## config.mk

```make
export PLATFORM = ihp-sg13g2
export DESIGN_NAME = vga_scanout
export DESIGN_NICKNAME = d
export VERILOG_FILES = /design/src/rtl/vga_scanout.sv
export SDC_FILE = /design/constraint.sdc
export NUM_CORES = 1
export LEC_CHECK = 0
export ABC_CLOCK_PERIOD_IN_PS = 1300
export BUFFER_PORTS_ARGS = -buffer_cell sg13g2_buf_4
export CORE_AREA = 25 25 130 143
export DETAILED_ROUTE_END_ITERATION = 8
export DIE_AREA = 0 0 155 168
export PLACE_DENSITY = 0.73
export SKIP_LAST_GASP = 1
export SYNTH_ARGS = -nofsm -noshare
export SYNTH_HDL_FRONTEND = slang
export SYNTH_SLANG_ARGS = --single-unit
```

## constraint.sdc

```tcl
create_clock -name clk_pixel -period 1.3 [get_ports clk_pixel]
set_clock_uncertainty 0.05 [all_clocks]
set_input_delay 0.26 -clock clk_pixel [delete_from_list [all_inputs] [get_ports clk_pixel]]
set_output_delay 0.26 -clock clk_pixel [all_outputs]
set_load 0.02 [all_outputs]
```

## src/rtl/vga_scanout.sv

```systemverilog
// vga_scanout: SVGA framebuffer scanout, integer down-scaling, aligned RGB.
// Optional colour-bar source: define VGA_SCANOUT_TEST_PATTERN_EN.
module vga_scanout #(
  parameter int H_ACTIVE    = 800,
  parameter int V_ACTIVE    = 600,
  parameter int SCALE_SHIFT = 2,
  parameter int ADDR_W      = 15,
  parameter int PIX_W       = 12,
  parameter int MEM_LATENCY = 2
) (
  input  logic              clk_pixel,
  input  logic              reset_n,
  input  logic              hsync_in,
  input  logic              vsync_in,
  input  logic              hblank_in,
  input  logic              vblank_in,
  output logic [ADDR_W-1:0] fb_addr,
  output logic              fb_rd_en,
  input  logic [PIX_W-1:0]  fb_data,
  input  logic              pattern_sel,
  output logic [3:0]        red,
  output logic [3:0]        green,
  output logic [3:0]        blue,
  output logic              hsync,
  output logic              vsync,
  output logic              frame_start
);

  localparam int XW = $clog2(H_ACTIVE);
  localparam int YW = $clog2(V_ACTIVE);
  localparam int D  = MEM_LATENCY + 1;
  localparam logic [ADDR_W-1:0] LINE_W =
    ADDR_W'(H_ACTIVE >> SCALE_SHIFT);
  localparam logic [YW-1:0] YMASK =
    YW'((1 << SCALE_SHIFT) - 1);
  localparam logic [XW-1:0] X_LAST = XW'(H_ACTIVE - 1);
  localparam logic [YW-1:0] Y_LAST = YW'(V_ACTIVE - 1);

  logic              hb_q;
  logic              vb_q;
  logic              synced;
  logic [XW-1:0]     x;
  logic [YW-1:0]     y;
  logic [ADDR_W-1:0] line_base;
  logic              hb_rise;
  logic              vb_fall;
  logic              live;
  logic              active;
  logic              clr;
  logic              x_end;
  logic              step_y;
  logic              tag;
  logic              rd;
  logic [11:0]       pix;
  logic [D-1:0]      hs_d;
  logic [D-1:0]      vs_d;
  logic [D-1:0]      act_d;
  logic [D-1:0]      tag_d;

  // After reset nothing is shown until a clean frame start is seen.
  always_comb begin
    hb_rise = hblank_in && !hb_q;
    vb_fall = vb_q && !vblank_in;
    live    = synced || vb_fall;
    active  = live && !hblank_in && !vblank_in;
    clr     = vblank_in || !live;
    x_end   = (x == X_LAST);
    step_y  = hb_rise && !vb_q && (y != Y_LAST);
    tag     = active && (x == '0) && (y == '0);
  end

  always_ff @(posedge clk_pixel or negedge reset_n) begin
    if (!reset_n) begin
      hb_q      <= 1'b0;
      vb_q      <= 1'b0;
      synced    <= 1'b0;
      x         <= '0;
      y         <= '0;
      line_base <= '0;
      fb_addr   <= '0;
      fb_rd_en  <= 1'b0;
    end else begin
      hb_q     <= hblank_in;
      vb_q     <= vblank_in;
      fb_addr  <= line_base + ADDR_W'(x >> SCALE_SHIFT);
      fb_rd_en <= rd;
      if (vb_fall)
        synced <= 1'b1;
      if (clr || hb_rise)
        x <= '0;
      else if (active && !x_end)
        x <= x + 1'b1;
      if (clr) begin
        y         <= '0;
        line_base <= '0;
      end else if (step_y) begin
        y <= y + 1'b1;
        if ((y & YMASK) == YMASK)
          line_base <= line_base + LINE_W;
      end
    end
  end

`ifdef VGA_SCANOUT_TEST_PATTERN_EN
  localparam int BAR_W = H_ACTIVE / 8;
  localparam int BW    = $clog2(BAR_W);

  logic [BW-1:0]     bar_cnt;
  logic [2:0]        bar;
  logic [D-1:0]      pat_d;
  logic [D-1:0][2:0] bar_d;
  logic [2:0]        bo;

  assign rd  = active && !pattern_sel;
  assign bo  = bar_d[D-1];
  assign pix = pat_d[D-1] ? {{4{bo[2]}}, {4{bo[1]}}, {4{bo[0]}}}
                          : fb_data[11:0];

  // Bar index tracked alongside x so no divider is needed.
  always_ff @(posedge clk_pixel or negedge reset_n) begin
    if (!reset_n) begin
      bar_cnt <= '0;
      bar     <= '0;
      pat_d   <= '0;
      bar_d   <= '0;
    end else begin
      pat_d <= {pat_d[D-2:0], pattern_sel};
      bar_d <= {bar_d[D-2:0], bar};
      if (clr || hb_rise) begin
        bar_cnt <= '0;
        bar     <= '0;
      end else if (active && !x_end) begin
        if (bar_cnt == BW'(BAR_W - 1)) begin
          bar_cnt <= '0;
          bar     <= bar + 1'b1;
        end else begin
          bar_cnt <= bar_cnt + 1'b1;
        end
      end
    end
  end
`else
  logic unused_pattern_sel;

  assign unused_pattern_sel = pattern_sel;
  assign rd  = active;
  assign pix = fb_data[11:0];
`endif

  always_ff @(posedge clk_pixel or negedge reset_n) begin
    if (!reset_n) begin
      hs_d        <= '0;
      vs_d        <= '0;
      act_d       <= '0;
      tag_d       <= '0;
      hsync       <= 1'b0;
      vsync       <= 1'b0;
      frame_start <= 1'b0;
      red         <= '0;
      green       <= '0;
      blue        <= '0;
    end else begin
      hs_d        <= {hs_d[D-2:0], hsync_in};
      vs_d        <= {vs_d[D-2:0], vsync_in};
      act_d       <= {act_d[D-2:0], active};
      tag_d       <= {tag_d[D-2:0], tag};
      hsync       <= hs_d[D-1];
      vsync       <= vs_d[D-1];
      frame_start <= tag_d[D-1];
      if (act_d[D-1])
        {red, green, blue} <= pix;
      else
        {red, green, blue} <= 12'h000;
    end
  end

endmodule

```

## Word-level counts from Yosys, hierarchy flattened

Cells that the tools add are included.
W data, S select, Z words.

- ROM bits: 0
- Register bits after elaboration: 81
- Input bits: 19
- Word-level logic and storage cells: 59
- Memory bits (writable): 0
- Memories: 0
- Latch bits: 0

- Multiply operators: 0
- Shifts and indexed selects: 0
- Reduce and logical (&&, ||, !) cells: 24
- Div/mod/pow operators: 0
- Equal/unequal tests: 3
- Bitwise gates (word level): 0
- Add/subtract/negate cells: 4
- Multiplexer cells: 10
- Magnitude comparators: 0

Operators by type and width:

| operator | number |
|---|---|
| $mux W15 | 3 |
| $mux W10 | 4 |
| $add A10 B1 Y10 const B | 2 |
| $logic_not A10 Y1 | 2 |
| $add A15 B8 Y15 | 1 |
| $add A15 B8 Y15 const B | 1 |
| $mux W4 | 3 |
| $eq A10 B10 Y1 const B | 1 |
| $ne A10 B10 Y1 const B | 1 |
| $logic_and A1 B1 Y1 | 9 |
| $logic_not A1 Y1 | 6 |
| $reduce_bool A2 Y1 | 3 |
| $logic_or A1 B1 Y1 | 3 |
| $eq A2 B2 Y1 const B | 1 |
| $reduce_and A2 Y1 | 1 |

## Depth between registers and ports, before layout

Gate-level depths: netlist (run 1).

- Depth in word-level cells: 8
- Depth in mapped cells: 7
- Depth with buffers taken out: 5

## Worst setup path after synthesis (run 1)

Ideal clock, no wire load.

- Kind: input to register
- Start point: in hblank_in
- End point: reg line_base[10]
- Stages: 6
- Arrival: 968 ps
- Slack: 157 ps
- Cell sequence: nand2b_2 > nor3_2 > nand4_1 > buf_4 > or3_1 > a21oi_2

- Word-level cells in the longest chain between the ends: 5

RTL lines:

| what | line | RTL |
|---|---|---|
| start, declared | 15 | `input logic hblank_in,` |
| $logic_and A1 B1 Y1 | 62 | `hb_rise = hblank_in && !hb_q;` |
| $logic_and A1 B1 Y1 (2 in series) | 68 | `step_y = hb_rise && !vb_q && (y != Y_LAST);` |
| $reduce_bool A2 Y1 (no line) | n/a |  |
| $reduce_and A2 Y1 (no line) | n/a |  |
| end signal, assigned | 99 | `line_base <= line_base + LINE_W;` |
| end, declared | 44 | `logic [ADDR_W-1:0] line_base;` |

No other way between the ends.
A chain may end at the register's enable or synchronous reset.

## Worst setup path after layout (run 1)

- Start point: reg x[7]
- End point: reg fb_addr[12]

- Word-level cells in the longest chain between the ends: 1

RTL lines:

| what | line | RTL |
|---|---|---|
| start, declared | 42 | `logic [XW-1:0] x;` |
| start signal, assigned | 92 | `x <= x + 1'b1;` |
| $add A15 B8 Y15 | 85 | `fb_addr <= line_base + ADDR_W'(x >> SCALE_SHIFT);` |
| end signal, assigned | 85 |  |
| end, declared | 17 | `output logic [ADDR_W-1:0] fb_addr,` |

No other way between the ends.

==> metrics.md, run 1 <==
| Metric | Value |
|---|---|
| Top Metal Used | `Metal4` |
| Number of max-fanout violations in the final report | `1` |
| Total Neg Setup Slack | `0 ps` |
| Critical path's slowest cell | `dfrbpq_1` |
| Port bufs | `48` |
| Post-route cell area | `0.00729 mm2` |
| Failing checks | `max-fanout violations` |
| DPL Wire Length | `7120 um` |
| Register area share after synthesis | `64.0%` |
| CTS tree | `done` |
| Metal3 wire length | `3820 um` |
| First-pass GRT wire length | `15100 um` |
| Gr usage total | `5.17%` |
| Critical Path RT | `1460 ps` |
| Final wirelength | `9470 um` |
| Residual DRC | `0` |
| Die Span X | `155 um` |
| Antenna Cells | `0` |
| Peak supply drop | `6.17 mV` |
| Rel. slew slack | `85.9%` |
| GPL Wtd Cong | `between 0.5 and 0.6` |
| Setup ws final | `12.7 ps` |
| Post-Syn Area | `0.00590 mm2` |
| Via count | `2246` |
| Row count | `30` |
| TritonRoute pass-1 iters | `4` |
| Pins Over Slew Limit | `0` |
| RSZ-0062 raised after global routing | `true` |
| Placed cell count | `357` |
| Core area | `0.0118 mm2` |
| Leakage | `~330 nW` |
| Chip Height | `between 150 and 200 um` |
| Worst-path maximum fanout | `6` |
| Worst-Margin Slew | `353 ps` |
| Tap cell count | `0` |
| Max Clk Rate | `0.777 GHz` |
| Final Cycle Share | `between 90% and 100%` |
| WHS | `32.7 ps` |
| Max_cap viols | `0` |
| Routed Antenna Nets | `0` |
| TritonCTS Buffers | `17` |
| Power, Total | `4.93 mW` |
| Nets@finish | `405` |
| Post-Synthesis Cells | `288` |
| Vias in the first global route | `2339` |
| Status | `complete, but fails checks` |
| Fin crit period | `roughly 1300 ps` |
| Area Growth Syn to Fin | `23.6%` |
| Die ar. | `0.0260 mm2` |
| Pin count of the biggest net entering global routing | `17` |
| Synth unique cells | `32` |
| Clock latency on the worst-skew pair | `330 ps` |
| Antenna violations before repair | `0` |
| Grt ovf | `0` |
| Clk buf depth | `2` |
| DP Worst Slack | `32.8 ps` |
| Crit path launch type | `flop` |
| Worst setup EP type | `flop` |
| 1st-iter DRT viols | `around 150` |
| Slowest stage delay, CP | `240 ps` |
| Final Hold Fails | `0` |
| Average via count per standard cell | `5.80` |
| Final Setup Violations | `0` |
| Yosys warns | `1` |
| Post-DP Area | `between 0.006 and 0.007 mm2` |
| Routed length on Metal4 | `approximately 57 um` |
| Crit path kind | `flop to flop` |
| Ports | `50` |
| Pwr Density | `~680 mW/mm2` |
| CTS sink cnt | `77` |
| Number of synthesized register bits | `77` |
| H-tree depth | `4` |
| Prevailing post-synth register cell | `dfrbpq_1` |
| Mapped Nets | `307` |
| DR WL/cell | `24.5 um` |
| Avg Cell Area, Syn | `between 20 and 25 um2` |
| WP data arrival | `roughly 1400 ps` |
| Worst path cell trace | `xnor2_1 -> nor4_1 -> a221oi_1 -> buf_2 -> nor3_1 -> xor2_1` |
| Non-Filler Instances | `387` |
| Hold crit path type | `primary input to flop` |
| Metal2 wire length | `5590 um` |
| Fin util | `between 60% and 70%` |
| Share of layout cells above drive strength 1 | `20.9%` |
| Initial core utilization | `49.9%` |
| Clock Pin Slew Worst Setup and Hold Paths | `30 ps` |
| Clock root buffer | `buf_4` |
[synthesized netlist by cell type, types with 2 or more instances]
cell	n	area, um2
inv_1	9	49.0
nor4_1	3	32.7
buf_1	6	43.5
o21ai_1	12	109
nand2b_1	2	18.1
dfrbpq_1	77	3770
nand3_1	17	154
nor3_1	13	118
and2_1	13	118
xnor2_1	16	232
or3_1	7	88.9
a21o_1	3	38.1
nor2_1	36	261
buf_2	2	18.1
xor2_1	20	290
nand2_1	12	87.1
buf_4	3	43.5
and3_1	4	50.8
nand4_1	8	87.1
a21oi_1	13	118
[per-layer routing]
| metal | GRT usage [%] | vias to the layer above |
|---|---|---|
| Metal1 | - | 1236 |
| Metal2 | 13.5 | 994 |
| Metal3 | 7.81 | 16 |
| Metal4 | 0 | 0 |
| Metal5 | 0 | - |
[sequential cells by signal, summed over array words and instances, names as in the netlist, 3 cells and up]
name / count
fb_addr: 15
y: 10
line_base: 12
hs_d: 3
vs_d: 3
blue: 4
x: 10
green: 4
red: 4
act_d: 3
tag_d: 3
[layout by cell type, fill, tap and decap left out, drive strengths merged]
cell type	synthesis	routed
a21o	3	3
a21oi	14	14
a221oi	1	1
a22oi	1	1
and2	13	13
and3	4	4
buf	11	103
dfrbpq	77	77
dlygate4sd3	0	5
inv	9	12
nand2	12	12
nand2b	3	3
nand3	17	17
nand3b	1	1
nand4	8	8
nor2	36	36
nor2b	1	1
nor3	14	14
nor4	4	4
o21ai	12	12
or2	1	1
or3	8	8
or4	1	1
xnor2	16	16
xor2	20	20
[final timing paths]
check / depth (start not counted) / endpoint / start / slack, ps
max reg2reg: 6 / fb_addr[12] / x[7] / 10
max: 6 / fb_addr[12] / x[7] / 10
max in group asynchronous: 3 / act_d[0] / reset_n / 740
min in group asynchronous: 1 / hsync / reset_n / 90
min: 2 / green[1] / fb_data[5] / 30
min reg2reg: 0 / vs_d[2] / vs_d[1] / 140
[cell type report]
class	instances	area, um2
Fill cell	582	4520
Clock buffer	17	392
Sequential cell	77	3780
Clock inverter	3	16.3
Timing Repair Buffer	91	1080
Multi-Input combinational cell	190	1980
Inverter	9	49.0
[logic make-up after synthesis]
group / Yosys count / share of synthesized area, %
AND/OR/NAND/NOR: 123 / 19.1
AO/OA/AOI/OAI: 31 / 5.17
XOR/XNOR: 36 / 8.86
flip-flops: 77 / 64.0
buffers and inverters: 21 / 2.86
[power breakdown]
part	internal, mW	switching [mW]
Combinational	0.0773	0.0809
Clock	0.932	0.582
Sequential	3.24	0.0131
Total	4.25	0.676
[worst max-delay path, delay by kind of cell (launching register included)]
family	cells	cell delay, ps
AO/OA/AOI/OAI	1	80
XOR/XNOR	2	290
AND/OR/NAND/NOR	2	360
buffers and inverters	1	140
flip-flops	1	240
[what timing repair did]
| action | CTS | global route |
|---|---|---|
| setup endpoints to repair | 0 | 11 |
| hold buffers | 4 | 1 |
| endpoints found under the hold margin | 4 | 1 |
| resized for setup | 0 | 7 |
| setup buffers | 0 | 5 |
Note: power is estimated with default switching activity, not from simulation.
==> run 2: changes to the inputs <==
--- a/config.mk
+++ b/config.mk
@@ -11,6 +11,7 @@
 export DETAILED_ROUTE_END_ITERATION = 8
 export DIE_AREA = 0 0 155 168
 export PLACE_DENSITY = 0.73
+export RECOVER_POWER = 100
 export SKIP_LAST_GASP = 1
 export SYNTH_ARGS = -nofsm -noshare
 export SYNTH_HDL_FRONTEND = slang
==> metrics.md, run 2 (synthesis gave the netlist of run 1 again) <==
| Metric | Value |
|---|---|
| Final Cycle Share | `98.8% (-0.25 points)` |
| Clock latency on the worst-skew pair | `330 ps (about the same)` |
| Final Setup Violations | `0 (unchanged)` |
| Slowest stage delay, CP | `240 ps (about the same)` |
| Hold Path Stages | `2 (unchanged)` |
| CTS tree | `done` |
| Chip Height | `168 um (unchanged)` |
| Clock root buffer | `buf_4` |
| CTS sink cnt | `77 (unchanged)` |
| Via count | `2248 (+0.089%)` |
| Max FFs per register | `15 (unchanged)` |
| Nets@finish | `405 (unchanged)` |
| Fin crit period | `1280 ps (-3.23 ps)` |
| Most frequent cells in the layout | `dfrbpq_1, buf_1, nor2_1, xor2_1, nand3_1` |
| Vias in the first global route | `2339 (unchanged)` |
| Ports | `50 (unchanged)` |
| DR WL/cell | `24.5 um (+0.19%)` |
| R2R depth | `6 (unchanged)` |
| Number of max-fanout violations in the final report | `1 (unchanged)` |
| Setup slack, reg-to-reg | `20 ps (about the same)` |
| Max Clk Rate | `0.779 GHz (+0.25%)` |
| RSZ-0062 raised after global routing | `true` |
| H-tree depth | `4 (unchanged)` |
| Reg-to-Reg End | `fb_addr[12]` |
| Peak supply drop | `6.12 mV (-0.79%)` |
| Hold crit path type | `primary input to flop` |
| Grt ovf | `0 (unchanged)` |
| DP Worst Slack | `32.8 ps (unchanged)` |
| Post-route cell area | `0.00703 mm2 (-3.5%)` |
| Tap cell count | `0 (unchanged)` |
| TritonCTS Buffers | `17 (unchanged)` |
| Rel. slew slack | `85.8% (-0.098 points)` |
| Worst setup EP type | `flop` |
| Worst path cell trace | `xnor2_1 -> nor4_1 -> a221oi_1 -> buf_2 -> nor3_1 -> xor2_1` |
| First-pass GRT wire length | `15100 um (unchanged)` |
| Clock Pin Slew Worst Setup and Hold Paths | `30 ps (about the same)` |
| Initial core utilization | `49.9% (unchanged)` |
| Critical Path RT | `1460 ps (about the same)` |
| WP data arrival | `1440 ps (about the same)` |
| Status | `complete, but fails checks` |
| Leakage | `338 nW (+1.8%)` |
| GPL Wtd Cong | `0.536 (unchanged)` |
| TritonRoute pass-1 iters | `4 (unchanged)` |
| Crit path launch type | `flop` |
| Crit path kind | `flop to flop` |
| Hold EP | `green[1]` |
| Gr usage total | `5.17% (unchanged)` |
| Post-DP Area | `0.00673 mm2 (unchanged)` |
| Critical path's slowest cell | `dfrbpq_1` |
| Pin count of the biggest net entering global routing | `17 (unchanged)` |
| DPL Wire Length | `7120 um (unchanged)` |
| Average via count per standard cell | `5.81 (about the same)` |
| Port bufs | `48 (unchanged)` |
| Routed Antenna Nets | `0 (unchanged)` |
| Row count | `30 (unchanged)` |
| Die Span X | `155 um (unchanged)` |
| Final wirelength | `9480 um (+0.19%)` |
| Pwr Density | `698 mW/mm2 (+3.2%)` |
| Area Growth Syn to Fin | `19.3%` |
| Die ar. | `0.0260 mm2 (unchanged)` |
| Failing checks | `max-fanout violations` |
| Worst-path maximum fanout | `6 (unchanged)` |
| Setup ws final | `15.9 ps (+3.23 ps)` |
| Final Hold Fails | `0 (unchanged)` |
| Biggest registers after layout | `fb_addr: 15 flops, line_base: 12 flops` |
| Commonest non-fill, non-tap cell in the layout | `dfrbpq_1` |
| Hold Crit Start | `fb_data[5]` |
| Antenna violations before repair | `0 (unchanged)` |
| Core area | `0.0118 mm2 (unchanged)` |
| 1st-iter DRT viols | `131 (-11%)` |
| Max_cap viols | `0 (unchanged)` |
| Share of layout cells above drive strength 1 | `11.4% (-9.6 points)` |
| Worst-Margin Slew | `355 ps (+2.44 ps)` |
| Antenna Cells | `0 (unchanged)` |
| Worst R2R Start | `x[7]` |
| Residual DRC | `0 (unchanged)` |
| Pins Over Slew Limit | `0 (unchanged)` |
| Largest register by flop count | `fb_addr` |
| Clk buf depth | `2 (unchanged)` |
==> run 2: cell count changes in the layout (fill, tap and decap cells not counted), sizes merged <==
cell,previous run,this run
dlygate4sd2,0,3
buf,103,100
==> run 2: power by group <==
group | internal, mW | total (mW) | switching (mW)
Sequential | 3.24 | 3.26 | 0.0118
Clock | 0.932 | 1.51 | 0.581
Combinational | 0.0587 | 0.139 | 0.0803
Total | 4.23 | 4.91 | 0.673
==> run 2: metal layers <==
metal	up-vias	global-route usage, %	wire length, um
Metal1	1235	-	-
Metal2	992	13.5	5550
Metal3	21	7.81	3830
Metal4	0	0	103
Metal5	-	0	0
==> run 2: cell type report <==
type	instances	area (um2)
inverter	9	49.0
fill	605	4780
timing repair buffer	91	820
clock buffer	17	392
multi-input combinational	190	1980
clock inverter	3	16.3
sequential	77	3780
==> run 2: metrics by stage <==
| stage | instances | utilization [%] | setup TNS [ps] | power, mW | hold WS, ps |
|---|---|---|---|---|---|
| 2_1_floorplan | 288 | - | 0 | 3.33 | 134 |
| 3_3_place_gp | 357 | 57.0 | 0 | 3.43 | 134 |
| 3_5_place_dp | 357 | 57.0 | 0 | 3.44 | 134 |
| 4_1_cts | 381 | 61.0 | 0 | 4.96 | 15.4 |
| 5_1_grt | 387 | 59.5 | -182 | 5.06 | 5.75 |
| 6_report | 387 | 59.5 | 0 | 4.91 | 33.4 |
==> run 2: repair_timing <==
action | in CTS | in global routing
setup endpoints to repair | 0 | 11
setup buffers | 0 | 5
endpoints found under the hold margin | 4 | 1
hold buffers | 4 | 1
resized for setup | 0 | 7
==> run 2: worst max-delay path by stage <==
stage,startpoint,to,slack (ps),depth (start not counted)
after floorplan,hblank_in,line_base[10],160,6
after global placement,hblank_in,line_base[12],50,7
after detailed placement,hblank_in,line_base[11],30,7
after CTS,line_base[5],line_base[11],40,6
after global routing,x[7],fb_addr[12],-60,6
final,x[7],fb_addr[12],20,6
==> run 2: worst max-delay path, delay by kind of cell (launching register included) <==
kind	cells	cell delay, ps
AOI/OAI and AO/OA	1	80
xor gates and xnor gates	2	290
buffers and inverters	1	150
DFF	1	240
and+or+nand+nor	2	360
==> run 3: changes to the inputs <==
--- a/config.mk
+++ b/config.mk
@@ -7,9 +7,9 @@
 export LEC_CHECK = 0
 export ABC_CLOCK_PERIOD_IN_PS = 1300
 export BUFFER_PORTS_ARGS = -buffer_cell sg13g2_buf_4
-export CORE_AREA = 25 25 130 143
+export CORE_AREA = 25 25 135 138
 export DETAILED_ROUTE_END_ITERATION = 8
-export DIE_AREA = 0 0 155 168
+export DIE_AREA = 0 0 160 163
 export PLACE_DENSITY = 0.73
 export RECOVER_POWER = 100
 export SKIP_LAST_GASP = 1
==> metrics.md, run 3 (synthesis gave the netlist of run 1 again) <==
| Metric | Value |
|---|---|
| Status | `complete, but fails checks` |
| Failing checks | `max-fanout violations` |
| Max Clk Rate | `0.816 GHz (+4.8%)` |
| Share of layout cells above drive strength 1 | `11.0% (-0.40 points)` |
| Internal | `4.24 mW (about the same)` |
| Via count | `2289 (+1.8%)` |
| Peak supply drop | `7.65 mV (+25%)` |
| Post-route cell area | `0.00709 mm2 (+0.77%)` |
| Biggest registers after layout | `fb_addr: 15 flops, line_base: 12 flops` |
| Rel. slew slack | `88.4% (+2.6 points)` |
| Placed cell count | `363 (+1.7%)` |
| Worst-path maximum fanout | `6 (unchanged)` |
| Non-Filler Instances | `392 (+1.3%)` |
| Row count | `29 (-3.3%)` |
| Vias in the first global route | `2371 (+1.4%)` |
| Sequential share of power | `66.2% (about the same)` |
| Tap cell count | `0 (unchanged)` |
| Logic pwr share | `2.9% (about the same)` |
| Antenna violations before repair | `0 (unchanged)` |
| Metal3 wire length | `3970 um (+3.7%)` |
| Antenna Cells | `0 (unchanged)` |
| Largest register by flop count | `fb_addr` |
| Net Switching | `0.680 mW (+1.1%)` |
| Pwr Density | `694 mW/mm2 (-0.55%)` |
| Core area | `0.0120 mm2 (+1.6%)` |
| Final Hold Fails | `0 (unchanged)` |
| 1st-iter DRT viols | `181 (+38%)` |
| Gr usage total | `5.06% (-0.11 points)` |
| Power, Total | `4.92 mW (+0.22%)` |
| Residual DRC | `0 (unchanged)` |
| TritonCTS Buffers | `17 (unchanged)` |
| Port bufs | `48 (unchanged)` |
| Final Setup Violations | `0 (unchanged)` |
| Filler Cell Count | `620 (+2.5%)` |
| Pin count of the biggest net entering global routing | `17 (unchanged)` |
| Worst-Margin Slew | `291 ps (-64.1 ps)` |
| Final Cycle Share | `94.3% (-4.5 points)` |
| Average via count per standard cell | `5.84 (+0.53%)` |
| Nets@finish | `410 (+1.2%)` |
| DR WL/cell | `24.3 um (-0.93%)` |
| Final wirelength | `9520 um (+0.35%)` |
| DPL Wire Length | `7030 um (-1.3%)` |
| WHS | `28.9 ps (-4.44 ps)` |
| Max FFs per register | `15 (unchanged)` |
| Clock Pin Slew Worst Setup and Hold Paths | `30 ps (about the same)` |
| Crit path kind | `flop to flop` |
| Worst setup EP type | `flop` |
| Routed length on Metal4 | `137 um (+33%)` |
| Hold crit path type | `primary input to flop` |
| Register area | `0.00378 mm2 (+0.14%)` |
| Switching Share | `13.8% (+0.12 points)` |
| Fin crit period | `1230 ps (-58.8 ps)` |
| WP data arrival | `1380 ps (-60 ps)` |
| Die ar. | `0.0261 mm2 (+0.15%)` |
| Ports | `50 (unchanged)` |
| Most frequent cells in the layout | `dfrbpq_1, buf_1, nor2_1, xor2_1, nand3_1` |
| First-pass GRT wire length | `15000 um (-0.91%)` |
| CTS tree | `done` |
| H-tree depth | `4 (unchanged)` |
| Critical Path RT | `1460 ps (about the same)` |
| CTS sink cnt | `77 (unchanged)` |
| Routed Antenna Nets | `0 (unchanged)` |
| Multi-input gate area | `0.00197 mm2 (-0.55%)` |
| Clock power frac | `30.9% (about the same)` |
| Die Span X | `160 um (+3.2%)` |
| GPL Wtd Cong | `0.532 (-0.82%)` |
| Metal2 wire length | `5400 um (-2.5%)` |
| Max_cap viols | `0 (unchanged)` |
| TritonRoute pass-1 iters | `4 (unchanged)` |
| Crit path launch type | `flop` |
| Post-DP Area | `0.00681 mm2 (+1.1%)` |
| Clock latency on the worst-skew pair | `330 ps (about the same)` |
| Clock root buffer | `buf_4` |
| Area Growth Syn to Fin | `20.2%` |
| Clk buf depth | `2 (unchanged)` |
| Chip Height | `163 um (-3.0%)` |
| Number of max-fanout violations in the final report | `1 (unchanged)` |
| Grt ovf | `0 (unchanged)` |
| Pins Over Slew Limit | `0 (unchanged)` |
| Leakage | `348 nW (+3.1%)` |
| Initial core utilization | `49.2% (-0.77 points)` |
run 3: cell types whose count changed in the layout (fill, tap and decap cells not counted), sizes merged:
cell	change
buf	+2
dlygate4sd2	+1
dlygate4sd3	+2
run 3: final cells by class:
class,instances,area share [%]
Sequential cell,77,53.4
Multi-Input combinational cell,190,27.8
Timing Repair Buffer,96,12.4
Clock buffer,17,5.53
Inverter,9,0.691
Clock inverter,3,0.230
run 3: worst paths after layout:
check | start | slack [ps] | cells past startpoint | endpoint
max | x[7] | 70 | 6 | fb_addr[11]
min | fb_data[0] | 30 | 2 | blue[0]
max reg2reg | x[7] | 70 | 6 | fb_addr[11]
min reg2reg | hs_d[1] | 140 | 0 | hs_d[2]
max in group asynchronous | reset_n | 490 | 3 | line_base[9]
min in group asynchronous | reset_n | 180 | 1 | hsync
run 3: stage by stage:
step	setup TNS, ps	worst slack [ps]	utilization [%]
2_1_floorplan	0	157	-
5_1_grt	-20.6	-12.1	59.1
3_5_place_dp	0	18.5	56.7
6_report	0	74.7	59.1
4_1_cts	0	32.4	60.7
3_3_place_gp	0	59.1	56.7
run 3: layer usage:
metal	vias to the layer above	GRT usage, %	part of all wire (%)
Metal5	-	0	0
Metal1	1241	-	-
Metal2	1011	13.1	57
Metal4	0	0	1.4
Metal3	37	7.79	42
run 3: critical path, cell delays in order (launching register included):
cell	delay (ps)
dfrbpq_1	250
xnor2_1	170
nor4_2	150
a221oi_1	70
buf_2	150
nor3_1	130
xor2_1	130
run 3: power groups by stage:
stage                     Clock (mW)  Sequential, mW  Combinational, mW
after global placement             0            3.29              0.150
after CTS                       1.56            3.26              0.162
after detailed placement           0            3.29              0.154
final                           1.52            3.26              0.142
after floorplan                    0            3.30             0.0337
after global routing            1.66            3.26              0.157
run 3: repair_timing:
action / in CTS / in global routing
setup endpoints to repair: 0 / 12
hold buffers: 4 / 3
gates resized for setup: 0 / 7
setup buffers: 0 / 2
hold endpoints to repair: 4 / 3
